Note: the PDK is modified. The flow below ran on IHP SG13G2 with a modified .lib file, in which the cells' delays, pin capacitances and power were randomly rescaled. The results are therefore not those of the original IHP SG13G2. The other PDK files (.lef, .gds, wire RC) are unchanged.

--- src/rtl/apb_mem_slave.sv ---
// apb_mem_slave: APB completer backed by a small register-file memory
// Ports: P_clk/P_reset_n clock and async active-low reset; P_sel/P_enable/P_write/P_addr/P_wdata
// from the master; P_rdata/P_ready/P_slverr registered response; err_count saturating error tally.
module apb_mem_slave #(
  parameter int ADDR_width  = 4,
  parameter int DATA_width  = 8,
  parameter int MEM_depth   = 12,
  parameter int WAIT_cycles = 1
) (
  input  logic                  P_clk,
  input  logic                  P_reset_n,
  input  logic                  P_sel,
  input  logic                  P_enable,
  input  logic                  P_write,
  input  logic [ADDR_width-1:0] P_addr,
  input  logic [DATA_width-1:0] P_wdata,
  output logic [DATA_width-1:0] P_rdata,
  output logic                  P_ready,
  output logic                  P_slverr,
  output logic [7:0]            err_count
);
  typedef enum logic [1:0] {IDLE, WAIT, RESP} state_t;
  state_t                state_q, state_d;
  logic [3:0]            cnt_q, cnt_d;
  logic [ADDR_width-1:0] addr_q, addr_d;
  logic                  write_q, write_d;
  logic [DATA_width-1:0] wdata_q, wdata_d;
  logic [DATA_width-1:0] rdata_q, rdata_d;
  logic                  ready_q, ready_d;
  logic                  slverr_q, slverr_d;
  logic [7:0]            err_cnt_q, err_cnt_d;
  logic [DATA_width-1:0] mem_q [MEM_depth];
  logic [DATA_width-1:0] mem_d [MEM_depth];
  logic                  err;
  assign err       = int'(addr_q) >= MEM_depth;
  assign P_rdata   = rdata_q;
  assign P_ready   = ready_q;
  assign P_slverr  = slverr_q;
  assign err_count = err_cnt_q;
  always_comb begin
    state_d   = state_q;
    cnt_d     = cnt_q;
    addr_d    = addr_q;
    write_d   = write_q;
    wdata_d   = wdata_q;
    rdata_d   = rdata_q;
    ready_d   = 1'b0;
    slverr_d  = 1'b0;
    err_cnt_d = err_cnt_q;
    mem_d     = mem_q;
    case (state_q)
      IDLE: if (P_sel) begin
        addr_d  = P_addr;
        write_d = P_write;
        wdata_d = P_wdata;
        cnt_d   = 4'(WAIT_cycles);
        state_d = WAIT;
      end
      WAIT: if (!P_sel) state_d = IDLE;
      else if (cnt_q != 4'd0) cnt_d = cnt_q - 4'd1;
      else if (P_enable) begin
        if (write_q && !err) mem_d[addr_q] = wdata_q;
        if (!write_q) rdata_d = err ? '0 : mem_q[addr_q];
        ready_d  = 1'b1;
        slverr_d = err;
        if (err && err_cnt_q != 8'hFF) err_cnt_d = err_cnt_q + 8'd1;
        state_d  = RESP;
      end
      default: state_d = IDLE;
    endcase
  end
  always_ff @(posedge P_clk or negedge P_reset_n) begin
    if (!P_reset_n) begin
      state_q   <= IDLE;
      cnt_q     <= '0;
      addr_q    <= '0;
      write_q   <= 1'b0;
      wdata_q   <= '0;
      rdata_q   <= '0;
      ready_q   <= 1'b0;
      slverr_q  <= 1'b0;
      err_cnt_q <= '0;
      mem_q     <= '{default: '0};
    end else begin
      state_q   <= state_d;
      cnt_q     <= cnt_d;
      addr_q    <= addr_d;
      write_q   <= write_d;
      wdata_q   <= wdata_d;
      rdata_q   <= rdata_d;
      ready_q   <= ready_d;
      slverr_q  <= slverr_d;
      err_cnt_q <= err_cnt_d;
      mem_q     <= mem_d;
    end
  end
endmodule

--- config.mk ---
export PLATFORM = ihp-sg13g2
export DESIGN_NAME = apb_mem_slave
export DESIGN_NICKNAME = d
export VERILOG_FILES = /design/src/rtl/apb_mem_slave.sv
export SDC_FILE = /design/constraint.sdc
export NUM_CORES = 1
export LEC_CHECK = 0
export BUFFER_PORTS_ARGS = -buffer_cell sg13g2_buf_2
export CORE_MARGIN = 20
export CORE_UTILIZATION = 35
export CTS_CLUSTER_SIZE = 6
export DETAILED_ROUTE_END_ITERATION = 8
export GPL_TIMING_DRIVEN = 0
export LIB_FILES = /design/modified/sg13g2_stdcell_typ_1p20V_25C.lib
export PLACE_DENSITY_LB_ADDON = 0.05
export REMOVE_ABC_BUFFERS = 1
export SLEW_MARGIN = 20
export SYNTH_ARGS = -nofsm -noshare
export SYNTH_HDL_FRONTEND = slang
export SYNTH_SLANG_ARGS = --single-unit
--- constraint.sdc ---
create_clock -name P_clk -period 1.99 [get_ports P_clk]
set_input_delay 0.199 -clock P_clk [delete_from_list [all_inputs] [get_ports P_clk]]
set_output_delay 0.199 -clock P_clk [all_outputs]
set_load 0.005 [all_outputs]
--- ihp-sg13g2_excerpts/config.mk ---
# Some lines of ihp-sg13g2/config.mk
# The design's config.mk overrides what is set with ?=.
export DONT_USE_CELLS += \
sg13g2_lgcp_1 \
sg13g2_sighold \
sg13g2_slgcp_1 \
sg13g2_dfrbp_2
export IO_PLACER_V ?= Metal2
export IO_PLACER_H ?= Metal3
export CORE_MARGIN ?= 17.5
export PLACE_DENSITY ?= 0.65
export MIN_ROUTING_LAYER    ?= Metal2
export MAX_ROUTING_LAYER    ?= Metal5
--- ihp-sg13g2_excerpts/tech.lef ---
# Some lines of ihp-sg13g2/lef/sg13g2_tech.lef
LAYER Metal1
  TYPE ROUTING ;
  DIRECTION HORIZONTAL ;
  PITCH 0.42 ;
  WIDTH 0.16 ;
END Metal1
LAYER Metal2
  TYPE ROUTING ;
  DIRECTION VERTICAL ;
  PITCH 0.48 ;
  WIDTH 0.20 ;
END Metal2
LAYER Metal3
  TYPE ROUTING ;
  DIRECTION HORIZONTAL ;
  PITCH 0.42 ;
  WIDTH 0.20 ;
END Metal3
LAYER Metal4
  TYPE ROUTING ;
  DIRECTION VERTICAL ;
  PITCH 0.48 ;
  WIDTH 0.20 ;
END Metal4
LAYER Metal5
  TYPE ROUTING ;
  DIRECTION HORIZONTAL ;
  PITCH 0.42 ;
  WIDTH 0.20 ;
END Metal5
# Some lines of ihp-sg13g2/lef/sg13g2_stdcell.lef
SITE CoreSite
  CLASS CORE ;
  SIZE 0.48 BY 3.78 ;
END CoreSite
--- ihp-sg13g2_excerpts/setRC.tcl ---
# Some lines of ihp-sg13g2/setRC.tcl
# Resistance in kohm and capacitance in pF, per um of wire. Final timing uses extracted values instead.
set_layer_rc -layer Metal2 -resistance 2.53519E-03 -capacitance 1.69121E-04
set_layer_rc -layer Metal3 -resistance 1.54329E-03 -capacitance 1.82832E-04
set_layer_rc -layer Metal4 -resistance 6.31424E-04 -capacitance 1.66454E-04
set_layer_rc -layer Metal5 -resistance 6.84051E-04 -capacitance 8.57431E-05
set_wire_rc -signal -resistance 2.07259E-03 -capacitance 1.73072E-04
set_wire_rc -clock -resistance 2.48603E-03 -capacitance 1.44812E-04
--- ihp-sg13g2_excerpts/modified/cells.lib ---
/* Modified .lib (not the original IHP SG13G2 values) */
/* Excerpt of the modified library that the flow read. It holds, for a selection of cell families,
   the type with the most total area after synthesis of run 1. It also covers part of the worst
   setup path after layout of run 1. Delay tables are given for some arcs of that path, cut to the
   rows and columns near its slews and loads. Of an arc's conditions, only those that set its delay
   on the path are kept. The other tables are samples, cut to their first index points. Other cells,
   attributes and tables are omitted. */
/* /design/modified/sg13g2_stdcell_typ_1p20V_25C.lib (modified) */
library (sg13g2_stdcell_typ_1p20V_25C) {
  delay_model : table_lookup;
  capacitive_load_unit (1,pf);
  leakage_power_unit : "1pW";
  time_unit : "1ns";
  voltage_unit : "1V";
  input_threshold_pct_fall : 50;
  input_threshold_pct_rise : 50;
  nom_voltage : 1.2;
  output_threshold_pct_fall : 50;
  output_threshold_pct_rise : 50;
  slew_lower_threshold_pct_fall : 20;
  slew_lower_threshold_pct_rise : 20;
  slew_upper_threshold_pct_fall : 80;
  slew_upper_threshold_pct_rise : 80;
  power_lut_template (POWER_7x7ds1) {
    variable_1 : input_transition_time;
    variable_2 : total_output_net_capacitance;
  }
  lu_table_template (TIMING_DELAY_7x7ds1) {
    variable_1 : input_net_transition;
    variable_2 : total_output_net_capacitance;
  }
  power_lut_template (passive_POWER_7x1ds1) {
    variable_1 : input_transition_time;
  }
  cell (sg13g2_a21oi_1) {
    area : 9.072;
    cell_leakage_power : 74.41;
    pin (Y) {
      direction : "output";
      function : "!((A1*A2)+B1)";
      timing () {
        related_pin : "A1";
        timing_sense : negative_unate;
        timing_type : combinational;
        cell_rise (TIMING_DELAY_7x7ds1) {
          index_1 ("0.0186, 0.0966, 0.174");
          index_2 ("0.001, 0.0234, 0.039");
          values ( \
            "0.0576995, 0.219805, 0.330545", \
            "0.0893568, 0.259729, 0.370991", \
            "0.106686, 0.293296, 0.405974" \
          );
        }
      }
      internal_power () {
        related_pin : "B1";
        rise_power (POWER_7x7ds1) {
          index_1 ("0.0186, 0.0966, 0.174");
          index_2 ("0.001, 0.0234, 0.039");
          values ( \
            "0.00213864, 0.00256534, 0.00252598", \
            "0.00208195, 0.00232801, 0.00237381", \
            "0.00222881, 0.00225501, 0.00231175" \
          );
        }
      }
    }
    pin (A1) {
      direction : "input";
      capacitance : 0.00409893;
    }
    pin (A2) {
      direction : "input";
      capacitance : 0.00414731;
    }
    pin (B1) {
      direction : "input";
      capacitance : 0.00391447;
    }
  }
  cell (sg13g2_and2_1) {
    area : 9.072;
    cell_leakage_power : 105.96;
    pin (X) {
      direction : "output";
      function : "(A*B)";
      timing () {
        related_pin : "A";
        timing_sense : positive_unate;
        timing_type : combinational;
        cell_rise (TIMING_DELAY_7x7ds1) {
          index_1 ("0.0186, 0.0966, 0.174");
          index_2 ("0.001, 0.0234, 0.039");
          values ( \
            "0.0967943, 0.19722, 0.261026", \
            "0.143791, 0.245638, 0.309333", \
            "0.174632, 0.277685, 0.34171" \
          );
        }
      }
    }
    pin (A) {
      direction : "input";
      capacitance : 0.0029748;
    }
    pin (B) {
      direction : "input";
      capacitance : 0.00296726;
    }
  }
  cell (sg13g2_buf_2) {
    area : 9.072;
    pin (X) {
      direction : "output";
      function : "A";
      timing () {
        related_pin : "A";
        timing_sense : positive_unate;
        timing_type : combinational;
        cell_fall (TIMING_DELAY_7x7ds1) {
          index_1 ("0.0186, 0.0966, 0.174");
          index_2 ("0.0468, 0.078, 0.1296");
          values ( \
            "0.113988, 0.146667, 0.200122", \
            "0.148939, 0.181696, 0.235119", \
            "0.172894, 0.205793, 0.259207" \
          );
        }
      }
    }
    pin (A) {
      direction : "input";
      capacitance : 0.0024621;
    }
  }
  cell (sg13g2_buf_4) {
    area : 14.5152;
    cell_leakage_power : 263.136;
    pin (X) {
      direction : "output";
      function : "A";
    }
    pin (A) {
      direction : "input";
      capacitance : 0.00348002;
    }
  }
  cell (sg13g2_dfrbpq_1) {
    area : 48.9888;
    cell_leakage_power : 301.204;
    pin (Q) {
      direction : "output";
      function : "IQ";
      timing () {
        related_pin : "CLK";
        timing_sense : non_unate;
        timing_type : rising_edge;
        cell_fall (TIMING_DELAY_7x7ds1) {
          index_1 ("0.0186, 0.0966");
          index_2 ("0.0234, 0.039");
          values ( \
            "0.342954, 0.399719", \
            "0.404839, 0.461829" \
          );
        }
      }
    }
    pin (CLK) {
      direction : "input";
      capacitance : 0.00315744;
      internal_power () {
        rise_power (passive_POWER_7x1ds1) {
          index_1 ("0.0186, 0.0966, 0.174");
          values ( \
            "0.00673855, 0.0065029, 0.00651901" \
          );
        }
      }
    }
    pin (D) {
      direction : "input";
      capacitance : 0.00161837;
    }
    pin (RESET_B) {
      direction : "input";
      capacitance : 0.00579879;
    }
    ff (IQ,IQN) {
      clear : "RESET_B'";
      clocked_on : "CLK";
      next_state : "D";
    }
  }
  cell (sg13g2_inv_1) {
    area : 5.4432;
    cell_leakage_power : 39.062;
    pin (Y) {
      direction : "output";
      function : "!(A)";
      timing () {
        related_pin : "A";
        timing_sense : negative_unate;
        timing_type : combinational;
        cell_rise (TIMING_DELAY_7x7ds1) {
          index_1 ("0.0186, 0.0966");
          index_2 ("0.001, 0.0234, 0.039");
          values ( \
            "0.0259115, 0.10697, 0.161453", \
            "0.0501901, 0.160498, 0.217151" \
          );
        }
      }
    }
    pin (A) {
      direction : "input";
      capacitance : 0.00324022;
    }
  }
  cell (sg13g2_mux2_1) {
    area : 18.144;
    cell_leakage_power : 192.144;
    pin (X) {
      direction : "output";
      function : "(!S*A0)+(S*A1)";
      timing () {
        related_pin : "A0";
        timing_sense : positive_unate;
        timing_type : combinational;
        cell_rise (TIMING_DELAY_7x7ds1) {
          index_1 ("0.0186, 0.0966, 0.174");
          index_2 ("0.001, 0.0234");
          values ( \
            "0.12442, 0.235637", \
            "0.180349, 0.29209", \
            "0.218408, 0.331555" \
          );
        }
      }
      internal_power () {
        related_pin : "S";
        rise_power (POWER_7x7ds1) {
          index_1 ("0.0186, 0.0966");
          index_2 ("0.001, 0.0234, 0.039");
          values ( \
            "0.00835063, 0.00870078, 0.00872608", \
            "0.0082666, 0.00859899, 0.00865272" \
          );
        }
      }
    }
    pin (A0) {
      direction : "input";
      capacitance : 0.00305861;
    }
    pin (A1) {
      direction : "input";
      capacitance : 0.00317307;
    }
    pin (S) {
      direction : "input";
      capacitance : 0.00555534;
    }
  }
  cell (sg13g2_nand2_1) {
    area : 7.2576;
    cell_leakage_power : 58.4968;
    pin (Y) {
      direction : "output";
      function : "!(A*B)";
      timing () {
        related_pin : "A";
        timing_sense : negative_unate;
        timing_type : combinational;
        cell_rise (TIMING_DELAY_7x7ds1) {
          index_1 ("0.0186, 0.0966, 0.174");
          index_2 ("0.001, 0.0234");
          values ( \
            "0.0322596, 0.123342", \
            "0.062062, 0.183908", \
            "0.0769346, 0.231897" \
          );
        }
      }
    }
    pin (A) {
      direction : "input";
      capacitance : 0.00392486;
    }
    pin (B) {
      direction : "input";
      capacitance : 0.00405024;
    }
  }
  cell (sg13g2_nor4_1) {
    area : 10.8864;
    pin (Y) {
      direction : "output";
      function : "!(A+B+C+D)";
      timing () {
        related_pin : "B";
        timing_sense : negative_unate;
        timing_type : combinational;
        cell_rise (TIMING_DELAY_7x7ds1) {
          index_1 ("0.0186, 0.0966, 0.174");
          index_2 ("0.001, 0.0234, 0.039");
          values ( \
            "0.160911, 0.547833, 0.813534", \
            "0.197251, 0.585955, 0.852525", \
            "0.221553, 0.616411, 0.883539" \
          );
        }
      }
    }
    pin (A) {
      direction : "input";
      capacitance : 0.00355423;
    }
    pin (B) {
      direction : "input";
      capacitance : 0.00357357;
    }
    pin (C) {
      direction : "input";
      capacitance : 0.00353707;
    }
    pin (D) {
      direction : "input";
      capacitance : 0.00337078;
    }
  }
  cell (sg13g2_nor4_2) {
    area : 21.7728;
    cell_leakage_power : 171.6;
    pin (Y) {
      direction : "output";
      function : "!(A+B+C+D)";
    }
    pin (A) {
      direction : "input";
      capacitance : 0.00685307;
    }
    pin (B) {
      direction : "input";
      capacitance : 0.00680342;
    }
    pin (C) {
      direction : "input";
      capacitance : 0.00674975;
    }
    pin (D) {
      direction : "input";
      capacitance : 0.00658542;
    }
  }
  cell (sg13g2_o21ai_1) {
    area : 9.072;
    cell_leakage_power : 65.8528;
    pin (Y) {
      direction : "output";
      function : "!((A1+A2)*B1)";
      timing () {
        related_pin : "A1";
        timing_sense : negative_unate;
        timing_type : combinational;
        cell_rise (TIMING_DELAY_7x7ds1) {
          index_1 ("0.0186, 0.0966");
          index_2 ("0.001, 0.0234");
          values ( \
            "0.10561, 0.353331", \
            "0.15065, 0.404531" \
          );
        }
      }
    }
    pin (A1) {
      direction : "input";
      capacitance : 0.00418072;
    }
    pin (A2) {
      direction : "input";
      capacitance : 0.00414234;
    }
    pin (B1) {
      direction : "input";
      capacitance : 0.00397994;
    }
  }
  cell (sg13g2_or3_1) {
    area : 12.7008;
    pin (X) {
      direction : "output";
      function : "(A+B+C)";
      timing () {
        related_pin : "C";
        timing_sense : positive_unate;
        timing_type : combinational;
        cell_fall (TIMING_DELAY_7x7ds1) {
          index_1 ("0.0966, 0.174");
          index_2 ("0.001, 0.0234");
          values ( \
            "0.161088, 0.247011", \
            "0.187376, 0.274789" \
          );
        }
      }
    }
    pin (A) {
      direction : "input";
      capacitance : 0.00274988;
    }
    pin (B) {
      direction : "input";
      capacitance : 0.00267929;
    }
    pin (C) {
      direction : "input";
      capacitance : 0.00254726;
    }
  }
  cell (sg13g2_or4_1) {
    area : 14.5152;
    cell_leakage_power : 111.698;
    pin (X) {
      direction : "output";
      function : "(A+B+C+D)";
      timing () {
        related_pin : "C";
        timing_sense : positive_unate;
        timing_type : combinational;
        cell_fall (TIMING_DELAY_7x7ds1) {
          index_1 ("0.0186, 0.0966");
          index_2 ("0.001, 0.0234, 0.039");
          values ( \
            "0.189511, 0.28828, 0.335926", \
            "0.218726, 0.318223, 0.365676" \
          );
        }
      }
    }
    pin (A) {
      direction : "input";
      capacitance : 0.00274312;
    }
    pin (B) {
      direction : "input";
      capacitance : 0.00264698;
    }
    pin (C) {
      direction : "input";
      capacitance : 0.00261225;
    }
    pin (D) {
      direction : "input";
      capacitance : 0.00252523;
    }
  }
  cell (sg13g2_xor2_1) {
    area : 14.5152;
    cell_leakage_power : 146.005;
    pin (X) {
      direction : "output";
      function : "(A^B)";
      timing () {
        related_pin : "B";
        timing_sense : positive_unate;
        timing_type : combinational;
        when : "!A";
        cell_rise (TIMING_DELAY_7x7ds1) {
          index_1 ("0.174, 0.3294, 0.6408, 1.263");
          index_2 ("0.001, 0.0234");
          values ( \
            "0.19885, 0.402798", \
            "0.24789, 0.452339", \
            "0.316886, 0.525377", \
            "0.409859, 0.628805" \
          );
        }
      }
    }
    pin (A) {
      direction : "input";
      capacitance : 0.0074114;
    }
    pin (B) {
      direction : "input";
      capacitance : 0.00662494;
    }
  }
}
Results with the modified .lib:
* Use of the excerpt's cells after synthesis of run 1
** Cells by type
- dfrbpq_1 :: count 133, area 6515.5 um^2
- mux2_1 :: count 123, area 2231.7 um^2
- a21oi_1 :: count 25, area 226.8 um^2
- buf_4 :: count 11, area 159.7 um^2
- nand2_1 :: count 19, area 137.9 um^2
- nor4_2 :: count 4, area 87.1 um^2
- buf_2 :: count 9, area 81.6 um^2
- xor2_1 :: count 5, area 72.6 um^2
- nor4_1 :: count 6, area 65.3 um^2
- inv_1 :: count 9, area 49.0 um^2
- o21ai_1 :: count 5, area 45.4 um^2
- or4_1 :: count 2, area 29.0 um^2
- or3_1 :: count 2, area 25.4 um^2
- and2_1 :: count 2, area 18.1 um^2
- other types (19) :: count 96, area 1391.5 um^2
- all cells :: count 451, area 11136.7 um^2

* Cell delays on the worst setup path of the routed design of run 1
Loads are pin plus wire capacitance. Wire resistance can move a delay away from a plain table lookup.
** Start of the path
- Path kind :: register to register
- Launch clock arrival :: 0.3284 ns
** Arcs
- dfrbpq_1 :: pins CLK to Q, edge in and out rise to fall, input wire delay 0.0000 ns, input slew 0.0224 ns, fanout 6, output load 0.0296 pF, arc delay 0.3684 ns, output arrival 0.6969 ns
- or3_1 :: pins C to X, edge in and out fall to fall, input wire delay 0.0002 ns, input slew 0.1576 ns, fanout 3, output load 0.0139 pF, arc delay 0.2318 ns, output arrival 0.9289 ns
- or4_1 :: pins C to X, edge in and out fall to fall, input wire delay 0.0001 ns, input slew 0.0777 ns, fanout 1, output load 0.0041 pF, arc delay 0.2252 ns, output arrival 1.1542 ns
- buf_2 :: pins A to X, edge in and out fall to fall, input wire delay 0.0000 ns, input slew 0.0513 ns, fanout 8, output load 0.0596 pF, arc delay 0.1411 ns, output arrival 1.2954 ns
- buf_2 :: pins A to X, edge in and out fall to fall, input wire delay 0.0015 ns, input slew 0.0931 ns, fanout 8, output load 0.0532 pF, arc delay 0.1538 ns, output arrival 1.4506 ns
- nor4_1 :: pins B to Y, edge in and out fall to rise, input wire delay 0.0003 ns, input slew 0.0843 ns, fanout 1, output load 0.0085 pF, arc delay 0.3221 ns, output arrival 1.7730 ns
- xor2_1 :: pins B to X, edge in and out rise to rise, input wire delay 0.0001 ns, input slew 0.3508 ns, fanout 1, output load 0.0022 pF, arc delay 0.2633 ns, output arrival 2.0363 ns
** End of the path
- Data arrival time :: 2.0364 ns
- Required time :: 2.0826 ns
- Setup slack :: 0.0463 ns

Results with the modified .lib:
==> impl_metrics.tcl, run 1 <==
set metrics [dict create \
    outcome "finished, violations left" \
    violations "max-fanout violations" \
    power_leakage_nw 649 \
    crit_fanout 8 \
    setup_viol 0 \
    ys_ff_latch 133 \
    synth_area_leaders "dfrbpq_1, mux2_1, mux4_1, a21oi_1, buf_4" \
    clock_latency_ps 330 \
    coreArea_um2 31000 \
    nets 594 \
    syn_area_um2 11100 \
    min_path_type "in2reg" \
    final_cell_mix "dfrbpq_1, mux2_1, buf_1" \
    area_growth_pct 19.8 \
    dp_hpwl_mm 15.0 \
    startpoint_type "flop" \
    first_global_vias 4288 \
    clk_pin_slew_ps 20 \
    wl_metal4_um 74 \
    track_usage 0.0623 \
    n_fill_cell 1771 \
    grt_pass1_wl_mm 32.7 \
    yosysTopAreaCellShare 0.585 \
    clk_path_buf_depth 3 \
    drive_above_1_share 0.222 \
    total_power_mw 6.72 \
    rsz0062_at_grt "yes" \
    vias 3809 \
    cp-end-kind "flop" \
    wl_metal3_mm 10.2 \
    drv_fanout 1 \
    path_class "reg2reg" \
    yosys.area.top_type "dfrbpq_1" \
    wl_per_cell_um 36.9 \
    cp-startpoint "cnt_q[3]" \
    grt_max_degree 17 \
    numPortBuffers 34 \
    max-slew-margin-rel 0.842 \
    final_common_cell "dfrbpq_1" \
    hp-start "P_addr[2]" \
    first_pass_iters 4 \
    ant_nets 0 \
    metal2Wirelength_mm 11.2 \
    synth_cell_types 33 \
    cap_violations 0 \
    diodes 0 \
    drt-initial-drc-count 93 \
    die_w_um 218 \
    worst_pin_slew_ps 397 \
    ys_warn_count 1 \
    ios 35 \
    placementRows 46 \
    cp_data_required_time_ps 2080 \
    via_per_inst 6.57 \
    ir_drop_mv 6.02 \
    routed_wl_mm 21.4 \
    utilization 0.431 \
    fmax_mhz 514 \
    cts_tree "built" \
    overflow 0 \
    die_y_um 218 \
    fin_skew_ps 5.14 \
    numCtsBuffers 49 \
    synth_cells 451 \
    placed_area_um2 11500 \
    avgSynthCellArea_um2 24.7 \
    period_minus_slack_ps 1940 \
    cts_sinks 133 \
    fin_area_um2 13300 \
    cp.arrival_ps 2040 \
    seq_area_frac_synth 0.585 \
    antenna_found_initial 0 \
    hold_viol_final 0 \
    root_buffer "buf_8" \
    r2r-start "cnt_q[3]" \
    start_util 0.360 \
    maxSlewViolCount 0 \
    nWellTaps 0 \
    place_congestion 0.469 \
    drc 0 \
    htreeDepth 5 \
    powerDensity_nw_per_um2 504 \
    fin_crit_sh 0.977 \
    dieArea_um2 47700 \
]
## per-stage QoR
step                      std cells  setup TNS (ps)  setup slack, ps  hold slack [ps]
final                           580               0             46.3              114
after global routing            580            -295            -73.3              103
after CTS                       575               0             5.83             97.7
after detailed placement        505          -79320            -1220              450
after global placement          444         -277050            -2550              447
after floorplan                 410          -89570            -1120              358
## area by class of cell
| class | count | area, um2 | area share |
|---|---|---|---|
| Timing Repair Buffer | 116 | 1060 | 0.0797 |
| Sequential cell | 133 | 6520 | 0.488 |
| Inverter | 11 | 63.5 | 0.00476 |
| Clock inverter | 5 | 27.2 | 0.00204 |
| Multi-Input combinational cell | 266 | 4170 | 0.312 |
| Clock buffer | 49 | 1500 | 0.113 |
## Yosys cell counts (all sizes together)
| library cell | n |
|---|---|
| a21oi | 25 |
| and3 | 1 |
| buf | 41 |
| and2 | 2 |
| a21o | 1 |
| or4 | 2 |
| or2 | 3 |
| inv | 11 |
| xnor2 | 1 |
| nand2b | 10 |
| nand3 | 12 |
| mux4 | 16 |
| or3 | 3 |
| nor4 | 10 |
| mux2 | 123 |
| nor2 | 8 |
| xor2 | 5 |
| a22oi | 3 |
| nand2 | 19 |
| nor3 | 4 |
| nand4 | 1 |
| dfrbpq | 133 |
| a221oi | 8 |
| o21ai | 5 |
| nand3b | 1 |
| nor2b | 3 |
## critical path, cell delays in order (launching register included)
cell and delay, ps:
dfrbpq_1 370, or3_1 230, or4_1 230, buf_2 140
buf_2 150, nor4_1 320, xor2_1 260
## per-layer routing
layer	vias up	global-route usage	share of wire
Metal5	-	0	0
Metal4	0	0	0.0035
Metal3	18	0.105	0.47
Metal2	1786	0.148	0.52
Metal1	2005	-	-
## state kept, by name (all words and copies together), names as in the netlist
| signal | count |
|---|---|
| mem_q | 96 |
| P_rdata | 8 |
| err_count | 8 |
| wdata_q | 8 |
| addr_q | 4 |
| cnt_q | 4 |
| state_q | 2 |
| P_ready | 1 |
| P_slverr | 1 |
| write_q | 1 |
## cells by family after synthesis
logic type	count (synthesis)	synth area share
muxes	139	0.255
DFF	133	0.585
and+or+nand+nor	79	0.0691
buffers and inverters	52	0.0440
AOI/OAI and AO/OA	42	0.0389
xor gates and xnor gates	6	0.00782
## path summary, 6_finish.rpt
| path | endpoint | cells after the start | slack, ps |
|---|---|---|---|
| setup / recovery | err_count[1] | 6 | 50 |
| hold / removal | addr_q[2] | 3 | 110 |
| setup reg to reg | err_count[1] | 6 | 50 |
| hold reg to reg | P_rdata[6] | 2 | 460 |
| max in group asynchronous | mem_q[76] | 5 | 920 |
| min in group asynchronous | mem_q[62] | 3 | 440 |
## report_power, final
part	switching, mW	internal (mW)
registers	0.112	2.42
clock network	1.00	2.43
logic	0.384	0.367
total	1.50	5.22
## timing repair
action | in CTS | in global routing
pin swaps | 10 | 6
gates cloned | 0 | 0
endpoints found under the setup margin | 111 | 93
hold buffers | 0 | 0
gates resized for setup | 14 | 8
setup buffers | 16 | 5
hold endpoints to repair | 0 | 0
Note: power is estimated with default switching activity, not from simulation.
==> inputs of run 2 (changes only) <==
--- a/config.mk
+++ b/config.mk
@@ -18,3 +18,4 @@
 export SYNTH_ARGS = -nofsm -noshare
 export SYNTH_HDL_FRONTEND = slang
 export SYNTH_SLANG_ARGS = --single-unit
+export TNS_END_PERCENT = 10
==> constraint.sdc (replaced) <==
create_clock -name P_clk -period 1.57 [get_ports P_clk]
set_input_delay 0.157 -clock P_clk [delete_from_list [all_inputs] [get_ports P_clk]]
set_output_delay 0.157 -clock P_clk [all_outputs]
set_load 0.005 [all_outputs]
Results with the modified .lib:
==> run 2 against run 1 <==
Against the previous run:
- the run ends with max-fanout violations, negative setup slack unresolved
- count of clock-buffer cells in the layout did not move
- routed wire length rose by 2.2%
- clock power rose by 27%
- cell count rose by 3.4%
- total power rose by 28%
- fmax rose by 4.7%
- critical path type unchanged
- critical endpoint is now P_rdata[3]
- highest routed layer unchanged
==> impl_metrics.tcl, run 2 (synthesized netlist as in run 1, its figures left out) <==
set metrics [dict create \
    outcome "finished, violations left" \
    violations "max-fanout violations, negative setup slack" \
    root_buffer "buf_8" \
    nets 614 \
    swShare 0.224 \
    n_fill_cell 1766 \
    placementRows 46 \
    hold_buffers 0 \
    routed_wl_mm 21.9 \
    seqPwrFrac 0.373 \
    htreeDepth 5 \
    track_usage 0.0634 \
    use_metal4 0 \
    min_path_type "in2reg" \
    dieArea_um2 47700 \
    cp-end-kind "flop" \
    dp_hpwl_mm 15.0 \
    drt-initial-drc-count 91 \
    hold_viol_final 0 \
    dp_cells 505 \
    ir_drop_mv 7.35 \
    nWellTaps 0 \
    p_clk_frac 0.504 \
    setup_slack_ps -286 \
    crit_fanout 5 \
    crit_chain "buf_8 -> mux4_1 -> mux2_2 -> a221oi_1 -> a21oi_1" \
    clk_pin_slew_ps 20 \
    maxSlewViolCount 0 \
    first_pass_iters 4 \
    wl_per_cell_um 36.5 \
    largest_reg_flops 96 \
    critPathTopFamily "multiplexers" \
    cp_data_required_time_ps 1660 \
    drv_fanout 1 \
    final.setup.tns_ps -7420 \
    p_comb_frac 0.122 \
    clk_path_buf_depth 3 \
    overflow 0 \
    grt_pass1_wl_mm 33.3 \
    pre_cts_slack_ps -1640 \
    place_congestion 0.469 \
    diodes 0 \
    ant_nets 0 \
    p_int_mw 6.70 \
    setup_viol 110 \
    antenna_found_initial 0 \
    grt.metal2_usage 0.152 \
    cpPeakStageDelay_ps 370 \
    drive_above_1_share 0.275 \
    grt_max_degree 17 \
    wl_metal3_mm 10.2 \
    powerDensity_nw_per_um2 626 \
    rsz0062_at_grt "yes" \
    clock_latency_ps 330 \
    vias 3890 \
    numPortBuffers 34 \
    startpoint_type "flop" \
    grt_busiest_layer "Metal2" \
    via_per_inst 6.48 \
    placed_area_um2 11500 \
    first_global_vias 4387 \
    regMostFlops "mem_q" \
    fin_area_um2 13800 \
    cap_violations 0 \
    multi_input_area_um2 4230 \
    final_cell_mix "dfrbpq_1, mux2_1, buf_1" \
    period_minus_slack_ps 1860 \
    seqCellArea_um2 6540 \
    worst_pin_slew_ps 379 \
    cp_slowest_cell "mux4_1" \
    drc 0 \
    metal2Wirelength_mm 11.3 \
    start_util 0.360 \
    cts_sinks 133 \
    die_y_um 218 \
    numCtsBuffers 49 \
    area_growth_pct 23.7 \
    cp.arrival_ps 1950 \
    path_class "reg2reg" \
    max-slew-margin-rel 0.849 \
    cts_tree "built" \
    fin_skew_ps 5.38 \
    use_metal3 0.106 \
    switching_power_mw 1.93 \
    fin_crit_sh 1.18 \
    power_leakage_nw 640 \
    die_w_um 218 \
    ios 35 \
    crit_buf_inv 1 \
    total_power_mw 8.63 \
    fmax_mhz 539 \
    wl_metal4_um 347 \
    layout.cells.non_filler 600 \
    coreArea_um2 31000 \
]
-- run 2: cell types whose count changed in the layout (fill, tap and decap cells not counted), moves of 4 or more --
| cell | delta |
|---|---|
| buf_1 | +9 |
| dfrbpq_1 | -13 |
| nor4_2 | +4 |
| buf_4 | +4 |
| buf_8 | +8 |
| nor4_1 | -4 |
| dfrbpq_2 | +13 |
-- run 2: power by group through the flow --
stage	sequential [mW]	combinational [mW]	clock, mW
after floorplan	3.31	0.495	0
after global placement	3.44	0.763	0
after detailed placement	3.24	0.953	0
after CTS	3.23	1.04	4.40
after global routing	3.25	1.16	4.58
final	3.22	1.06	4.35
-- run 2: repair_timing --
action | 4_1_cts | 5_1_grt
pin swaps | 28 | 11
endpoints found under the setup margin | 121 | 118
endpoints found under the hold margin | 0 | 0
setup buffers | 31 | 10
resized for setup | 65 | 18
-- run 2: cell type report --
| type | instances | area share |
|---|---|---|
| multi-input cells | 266 | 0.307 |
| inverters | 11 | 0.00501 |
| flip-flops and latches | 133 | 0.475 |
| clock buffers | 49 | 0.109 |
| clock inverters | 5 | 0.00198 |
| repair buffers | 136 | 0.102 |
-- run 2: routing by layer --
layer | part of all wire | vias to the layer above
Metal5 | 0 | -
Metal4 | 0.016 | 0
Metal3 | 0.47 | 42
Metal2 | 0.52 | 1807
Metal1 | - | 2041
-- run 2: worst min-delay path: cells and delay by family --
kind / cells / cell delay [ps]
AOI/OAI and AO/OA: 1 / 70
buffers and inverters: 1 / 50
and+or+nand+nor: 1 / 50
-- run 2: metrics by stage --
stage                     utilization  hold slack (ps)
after floorplan                     -              316
after global placement          0.356              408
after detailed placement        0.371              417
after CTS                       0.439             55.8
after global routing            0.445             60.7
final                           0.445             76.6
-- run 2: worst paths after layout --
path / from / endpoint / slack, ps / cells past startpoint
max: addr_q[0] / P_rdata[3] / -290 / 5
min: P_addr[2] / addr_q[2] / 80 / 3
max reg2reg: addr_q[0] / P_rdata[3] / -290 / 5
min reg2reg: P_rdata[7] / P_rdata[7] / 460 / 2
max in group asynchronous: P_reset_n / mem_q[76] / 530 / 5
min in group asynchronous: P_reset_n / mem_q[62] / 400 / 3
==> inputs of run 3 (changes only) <==
--- a/config.mk
+++ b/config.mk
@@ -14,6 +14,7 @@
 export LIB_FILES = /design/modified/sg13g2_stdcell_typ_1p20V_25C.lib
 export PLACE_DENSITY_LB_ADDON = 0.05
 export REMOVE_ABC_BUFFERS = 1
+export SKIP_CTS_REPAIR_TIMING = 1
 export SLEW_MARGIN = 20
 export SYNTH_ARGS = -nofsm -noshare
 export SYNTH_HDL_FRONTEND = slang
Results with the modified .lib:
==> run 3 against run 2 <==
Against the previous run:
- the run still ends with max-fanout violations, negative setup slack unresolved
- combinational power about the same
- sequential share of layout area decreased by 0.16 points
- total power decreased by 0.11%
- worst setup slack improved by 20 ps
- global-route usage decreased by 0.19 points
- cell count increased by 1.0%
- fmax increased by 1.1%
- sequential power about the same
- via count increased by 1.1%
- count of clock-buffer cells in the layout unchanged
- critical path type unchanged
==> impl_metrics.tcl, run 3 (synthesized netlist as in run 1, its figures left out) <==
set metrics [dict create \
    grt_max_degree 17 \
    pre_cts_slack_ps -1640 \
    period_minus_slack_ps 1840 \
    vias 3931 \
    regMostFlops "mem_q" \
    p_int_mw 6.69 \
    die_w_um 218 \
    worst_pin_slew_ps 377 \
    p_clk_frac 0.505 \
    fin_skew_ps 5.36 \
    max-slew-margin-rel 0.850 \
    switching_power_mw 1.92 \
    largest_reg_flops 96 \
    violations "max-fanout violations, negative setup slack" \
    ant_nets 0 \
    nWellTaps 0 \
    htreeDepth 5 \
    cap_violations 0 \
    cp-end-kind "flop" \
    fin_crit_sh 1.17 \
    swShare 0.223 \
    crit_fanout 7 \
    die_y_um 218 \
    outcome "finished, violations left" \
    dp_hpwl_mm 15.0 \
    drv_fanout 1 \
    rr_endpoint "P_rdata[3]" \
    diodes 0 \
    r2r_slack_ps -270 \
    ir_drop_mv 6.47 \
    drive_above_1_share 0.274 \
    wl_per_cell_um 36.0 \
    maxSlewViolCount 0 \
    path_class "reg2reg" \
    overflow 0 \
    ios 35 \
    place_congestion 0.469 \
    powerDensity_nw_per_um2 623 \
    utilization 0.446 \
    hold_viol_final 0 \
    total_power_mw 8.62 \
    crit_chain "buf_8 -> mux4_1 -> mux2_2 -> a221oi_1 -> a21oi_1" \
    grt.metal2_usage 0.145 \
    drt-initial-drc-count 88 \
    routed_wl_mm 21.8 \
    first_global_vias 4243 \
    root_buffer "buf_8" \
    numPortBuffers 34 \
    use_metal3 0.105 \
    start_util 0.360 \
    r2r-start "addr_q[0]" \
    first_pass_iters 4 \
    p_comb_frac 0.121 \
    power_leakage_nw 641 \
    cts_sinks 133 \
    cp_slowest_cell "mux4_1" \
    seqPwrFrac 0.374 \
    cp.arrival_ps 1930 \
    clk_path_buf_depth 3 \
    holdPathStages 3 \
    reg2reg_depth 5 \
    cp_data_required_time_ps 1660 \
    area_growth_pct 24.1 \
    clock_latency_ps 330 \
    use_metal4 0 \
    setup_viol 112 \
    cts_tree "built" \
    grt_busiest_layer "Metal2" \
    placementRows 46 \
    holdPathEnd "addr_q[2]" \
    fmax_mhz 545 \
    antenna_found_initial 0 \
    track_usage 0.0616 \
    final_cell_mix "dfrbpq_1, mux2_1, buf_1" \
    drc 0 \
    via_per_inst 6.49 \
    clk_pin_slew_ps 20 \
    grt_pass1_wl_mm 32.2 \
    cpPeakStageDelay_ps 380 \
    hp-start "P_addr[2]" \
    numCtsBuffers 49 \
    nets 620 \
    coreArea_um2 31000 \
    setup_slack_ps -266 \
    dieArea_um2 47700 \
    rsz0062_at_grt "yes" \
    startpoint_type "flop" \
    min_path_type "in2reg" \
]
run 3: cell count changes in the layout (fill, tap and decap cells not counted), sizes merged:
cell	before	now
buf	185	191
run 3: stage by stage:
step / area [um2] / setup TNS [ps] / hold WS [ps] / cells
2_1_floorplan: 10700 / -138560 / 316 / 410
5_1_grt: 13800 / -17470 / 58.1 / 606
3_5_place_dp: 11500 / -128780 / 417 / 505
3_3_place_gp: 11000 / -380530 / 408 / 444
4_1_cts: 13000 / -131020 / 55.7 / 559
6_report: 13800 / -8390 / 72.2 / 606
run 3: worst max path at each step:
stage	startpoint	endpoint	depth (start not counted)
floorplan	addr_q[1]	mem_q[40]	3
global placement	addr_q[1]	mem_q[58]	2
detailed placement	addr_q[1]	mem_q[45]	6
CTS	addr_q[1]	mem_q[42]	6
global route	addr_q[0]	P_rdata[1]	6
finish	addr_q[0]	P_rdata[3]	5
run 3: metal layers:
| layer | wire length [um] | up-vias |
|---|---|---|
| Metal5 | 0 | - |
| Metal4 | 294 | 0 |
| Metal3 | 10200 | 39 |
| Metal2 | 11300 | 1837 |
| Metal1 | - | 2055 |
run 3: power groups by stage:
stage / clock network, mW / logic [mW] / registers (mW)
2_1_floorplan: 0 / 0.495 / 3.31
3_3_place_gp: 0 / 0.763 / 3.44
3_5_place_dp: 0 / 0.953 / 3.24
4_1_cts: 4.40 / 0.958 / 3.22
5_1_grt: 4.58 / 1.15 / 3.25
6_report: 4.35 / 1.05 / 3.22
run 3: cell type report:
class                           instances  area, um2
Fill cell                            1753      17100
Sequential cell                       133       6540
Multi-Input combinational cell        266       4230
Clock buffer                           49       1500
Timing Repair Buffer                  142       1460
Inverter                               11       63.5
Clock inverter                          5       27.2
run 3: critical path: cells and delay by family, from the launching register on:
kind	cells	cell delay, ps
flops	1	340
mux	2	660
buf+inv	1	110
compound gates	2	480
